<file path="config.mk">
export PLATFORM = asap7
export DESIGN_NAME = long_mul_writer
export DESIGN_NICKNAME = d
export VERILOG_FILES = /design/src/rtl/long_mul_writer.sv
export SDC_FILE = /design/constraint.sdc
export NUM_CORES = 1
export LEC_CHECK = 0
export ABC_CLOCK_PERIOD_IN_PS = 2570
export BUFFER_PORTS_ARGS = -buffer_cell BUFx2_ASAP7_75t_R
export CAP_MARGIN = 15
export CORE_UTILIZATION = 30
export CORNER = WC
export CTS_CLUSTER_DIAMETER = 50
export DETAILED_ROUTE_END_ITERATION = 12
export PLACE_DENSITY_LB_ADDON = 0.08
export SLEW_MARGIN = 15
export SYNTH_ARGS = -nofsm -noshare
export SYNTH_HDL_FRONTEND = slang
export SYNTH_SLANG_ARGS = --single-unit
</file>
<file path="constraint.sdc">
# times in ps, capacitances in fF
create_clock -name clk -period 2570 [get_ports clk]
set_clock_uncertainty 15 [all_clocks]
set_input_delay 514 -clock clk [delete_from_list [all_inputs] [get_ports clk]]
set_output_delay 514 -clock clk [all_outputs]
set_load 10 [all_outputs]
</file>
<file path="src/rtl/long_mul_writer.sv">
// Multicycle 32x32->64 long multiplier (UMULL/SMULL/UMLAL/SMLAL) driving the register file's
// paired write port. Shift-add over WIDTH cycles on unsigned magnitudes, sign and accumulate applied at the end.
module long_mul_writer #(
    parameter int WIDTH  = 32,
    parameter int ADDR_W = 4
) (
    input  logic              clk,
    input  logic              reset,
    input  logic              start,
    input  logic              is_signed,
    input  logic              accumulate,
    input  logic [WIDTH-1:0]  op_a,
    input  logic [WIDTH-1:0]  op_b,
    input  logic [WIDTH-1:0]  acc_lo,
    input  logic [WIDTH-1:0]  acc_hi,
    input  logic [ADDR_W-1:0] rd_lo,
    input  logic [ADDR_W-1:0] rd_hi,
    input  logic              flush,
    output logic              busy,
    output logic              we,
    output logic [ADDR_W-1:0] wa_lo,
    output logic [ADDR_W-1:0] wa_hi,
    output logic [WIDTH-1:0]  wd_lo,
    output logic [WIDTH-1:0]  wd_hi,
    output logic              flag_n,
    output logic              flag_z
);
    localparam int CW = (WIDTH > 2) ? $clog2(WIDTH) : 1;
    localparam logic [ADDR_W-1:0] PC_ADDR = '1;

    typedef enum logic [1:0] {IDLE, CALC, WRITE} state_t;
    state_t state, state_nx;

    logic [2*WIDTH-1:0] prod, mcand, acc;
    logic [WIDTH-1:0]   mplier;
    logic [CW-1:0]      count;
    logic               sign, pc_hit;
    logic [ADDR_W-1:0]  rlo, rhi;

    logic [WIDTH-1:0]   mag_a, mag_b;
    logic [2*WIDTH-1:0] step_sum, signed_sum, result;
    logic               launch, finish;

    // A WIDTH-bit unsigned magnitude already holds |-2^(WIDTH-1)|, so no extra bit is needed.
    assign mag_a      = (is_signed && op_a[WIDTH-1]) ? ('0 - op_a) : op_a;
    assign mag_b      = (is_signed && op_b[WIDTH-1]) ? ('0 - op_b) : op_b;
    assign step_sum   = prod + (mplier[0] ? mcand : '0);
    assign signed_sum = sign ? ('0 - step_sum) : step_sum;
    assign result     = signed_sum + acc;

    assign launch = (state == IDLE) && start && !flush;
    assign finish = (state == CALC) && !flush && (count == '0);
    assign busy   = (state != IDLE);

    always_comb begin
        state_nx = state;
        case (state)
            IDLE:    if (launch) state_nx = CALC;
            CALC:    if (flush) state_nx = IDLE;
                     else if (count == '0) state_nx = WRITE;
            WRITE:   state_nx = IDLE;
            default: state_nx = IDLE;
        endcase
    end

    always_ff @(posedge clk or negedge reset) begin
        if (!reset) state <= IDLE;
        else        state <= state_nx;
    end

    always_ff @(posedge clk or negedge reset) begin
        if (!reset) begin
            prod   <= '0;
            mcand  <= '0;
            mplier <= '0;
            acc    <= '0;
            count  <= '0;
            sign   <= 1'b0;
            pc_hit <= 1'b0;
            rlo    <= '0;
            rhi    <= '0;
        end else if (launch) begin
            prod   <= '0;
            mcand  <= {{WIDTH{1'b0}}, mag_a};
            mplier <= mag_b;
            acc    <= accumulate ? {acc_hi, acc_lo} : '0;
            count  <= CW'(WIDTH - 1);
            sign   <= is_signed & (op_a[WIDTH-1] ^ op_b[WIDTH-1]);
            pc_hit <= (rd_lo == PC_ADDR) || (rd_hi == PC_ADDR);
            rlo    <= rd_lo;
            rhi    <= rd_hi;
        end else if (state == CALC) begin
            prod   <= step_sum;
            mcand  <= mcand << 1;
            mplier <= mplier >> 1;
            count  <= count - 1'b1;
        end
    end

    // Write-port outputs are registered and live only during the single WRITE cycle.
    always_ff @(posedge clk or negedge reset) begin
        if (!reset) begin
            we     <= 1'b0;
            wa_lo  <= '0;
            wa_hi  <= '0;
            wd_lo  <= '0;
            wd_hi  <= '0;
            flag_n <= 1'b0;
            flag_z <= 1'b0;
        end else if (finish) begin
            we     <= !pc_hit;
            wa_lo  <= rlo;
            wa_hi  <= rhi;
            wd_lo  <= result[WIDTH-1:0];
            wd_hi  <= result[2*WIDTH-1:WIDTH];
            flag_n <= result[2*WIDTH-1];
            flag_z <= (result == '0);
        end else begin
            we     <= 1'b0;
            wa_lo  <= '0;
            wa_hi  <= '0;
            wd_lo  <= '0;
            wd_hi  <= '0;
            flag_n <= 1'b0;
            flag_z <= 1'b0;
        end
    end
endmodule

</file>
==> results.cfg <==
[outcome]
status = finished, final reports clean

[layout]
regArea_um2 = 119
drive_gt1_frac = 0.362
fill_cells = 7770
multi_input_area_um2 = 319
area_growth_pct = 7.08
final_nets = 4157
insertedDiodeCount = 0

[floorplan]
io-pin-count = 218
std_cell_rows = 146
core_area_um2 = 1560
fp.dieW_um = 41.7
fp.dieArea_um2 = 1740
start_util = 0.302
chipHeight_um = 41.7

[setup_path]
crit_required_ps = 2659
critPathKind = reg -> reg
endpoint_kind = flip-flop
cp_data_arrival_time_ps = 1900
slowest_delay_ps = 120
rr_worst_depth = 27
slowest_stage = OR5x1
crit_path_max_fanout = 66
startpoint_type = flip-flop
crit_top_cell = OR5x1

[pwr]
total_power_uw = 828
p_leak_uw = 5.52
pwr_density_cell_nw_per_um2 = 1640
vdd_drop_max_mv = 0.639

[yosys]
syn_inst = 3696
ys_seq_elements = 315
yosysTopAreaCell = DFFASRHQNx1
async_flop_share = 1.00
synth_ff_type = DFFASRHQNx1
yosysWarnings = 1
synth_top_area_share = 0.253
yosysSeqAreaShare = 0.253
yosys-top-cells-count = AO21x1, DFFASRHQNx1, XNOR2x2
synthTopCellsByArea = DFFASRHQNx1, XNOR2x2, AO21x1
synth_area_um2 = 472
yosysMostFrequentCell = AO21x1
postSynthAreaPerCell_um2 = 0.128
synth.distinct_cells = 52

[sta]
rsz0062_at_grt = false
finalSetupTns_ps = 0
hold_viol = 0
max_slew_margin = 0.172
drv_slew = 0
min_period_ps = 1811
post-route-period-util = 0.705
worst_pin_slew_ps = 265
finalSetupViolations = 0
fmax_mhz = 552

[detailed_routing]
drc = 0
route.m3.wl_um = 5870
routedWlPerCell_um = 3.02
vias_per_cell = 8.11
drt-initial-drc-count = 800
finalWirelength_um = 13300
num_vias = 35600
postRouteAntennaNets = 0
m2Wirelength_um = 6420
route.m4.wl_um = 807
drt-pass1-iter-count = 4

[clock_network]
h-tree-depth = 1
path_clk_slew_ps = 24
ctsResizeCount = 0
clock_latency_ps = 146
cts_made_buffers = 24
clock_path_buffers = 3
ctsHoldBuffers = 0
root_buffer = BUFx8
postCtsSetupBuffers = 0
cts_tree = built
cts_sinks = 315

[flow_run]
max_cap_violations = 0

[place]
gp_congestion = 0.583
place_hpwl_um = 10200
port_buffers = 217

[global_route]
grt_pass1_vias = 30900
track_usage = 0.0879
grt_pass1_wl_um = 19300
grt_max_degree = 85
grt_overflow = 0

[worst_hold_path]
holdPathStages = 1
min_path_type = reg -> reg
[per-stage QoR]
| step | hold slack [ps] | std cells | setup WS [ps] | area [um2] | util |
|---|---|---|---|---|---|
| after floorplan | 67.6 | 4010 | 534 | 486 | - |
| after global placement | 71.4 | 4348 | 768 | 494 | 0.316 |
| after detailed placement | 71.2 | 4348 | 760 | 494 | 0.316 |
| after CTS | 66.0 | 4390 | 749 | 504 | 0.323 |
| after global routing | 71.4 | 4394 | 705 | 506 | 0.324 |
| final | 66.8 | 4394 | 759 | 506 | 0.324 |
[final timing paths]
check                      endpoint       from  slack (ps)
min in group asynchronous  wd_lo[0]      reset         367
max                          flag_z  mplier[0]         759
max reg2reg                  flag_z  mplier[0]         759
min                        wa_lo[2]     rlo[2]          67
min reg2reg                wa_lo[2]     rlo[2]          67
max in group asynchronous    flag_z      reset        1847
[sequential cells by signal, summed over array words and instances (netlist names), 2 cells and up]
signal / count
acc: 64
count: 5
mcand: 64
mplier: 32
prod: 64
rhi: 4
rlo: 4
state: 2
wa_hi: 4
wa_lo: 4
wd_hi: 31
wd_lo: 32
[layout make-up]
| type | instances | area share |
|---|---|---|
| repair buffers | 250 | 0.0399 |
| tie cells | 315 | 0.0273 |
| clock inverters | 10 | 0.00242 |
| multi-input cells | 2815 | 0.631 |
| inverters | 291 | 0.0253 |
| well taps | 366 | 0.0211 |
| clock buffers | 32 | 0.0170 |
| flip-flops and latches | 315 | 0.236 |
[cells by family (layout without fill, tap and decap cells)]
family                     count (synthesis)  count (layout)  share of synthesized area
xor gates and xnor gates                 422             422                      0.144
other                                      1             315                  0.0000926
adders and majority gates                 81              81                     0.0230
DFF                                      315             315                      0.253
AOI/OAI and AO/OA                       1053            1053                      0.257
buffers and inverters                    565             583                     0.0715
and+or+nand+nor                         1259            1259                      0.252
[metal layers]
| metal | up-vias | track usage | share of wire |
|---|---|---|---|
| M6 | 0 | 0 | 0 |
| M2 | 20800 | 0.242 | 0.48 |
| M4 | 128 | 0.0159 | 0.061 |
| M7 | - | 0 | 0 |
| M1 | 13300 | - | - |
| M5 | 0 | 0.00890 | 0.012 |
| M3 | 1404 | 0.162 | 0.44 |
[placed cells by master (no fill, tap or decap), types with 13 or more instances in the layout]
| master | n |
|---|---|
| AND2x2 | 214 |
| AND3x1 | 187 |
| AND4x1 | 67 |
| AND5x1 | 22 |
| AO211x2 | 16 |
| AO21x1 | 380 |
| AO221x1 | 23 |
| AO31x2 | 18 |
| AO32x1 | 85 |
| AOI211x1 | 26 |
| AOI21x1 | 44 |
| AOI22x1 | 16 |
| BUFx16f | 26 |
| BUFx2 | 226 |
| DFFASRHQNx1 | 315 |
| INVx1 | 288 |
| MAJx2 | 78 |
| NAND2x1 | 167 |
| NAND3x1 | 38 |
| NOR2x1 | 160 |
| NOR3x1 | 13 |
| OA211x2 | 90 |
| OA21x2 | 148 |
| OA31x2 | 23 |
| OAI21x1 | 103 |
| OAI22x1 | 44 |
| OR2x2 | 126 |
| OR3x1 | 148 |
| OR4x1 | 81 |
| OR5x1 | 22 |
| TIEHIx1 | 315 |
| XNOR2x2 | 302 |
| XOR2x2 | 115 |
[power by group]
group / switching, uW / internal [uW]
Clock: 48.7 / 57.2
Sequential: 37.5 / 109
Combinational: 299 / 271
[critical path: cells and delay by family, from the launching register on]
family / cells / cell delay (ps)
AOI/OAI and AO/OA: 4 / 212
xor gates and xnor gates: 2 / 80
adders and majority gates: 1 / 80
buffers and inverters: 1 / 58
DFF: 1 / 86
and+or+nand+nor: 19 / 1197
Note: power is estimated with default switching activity, not from simulation.
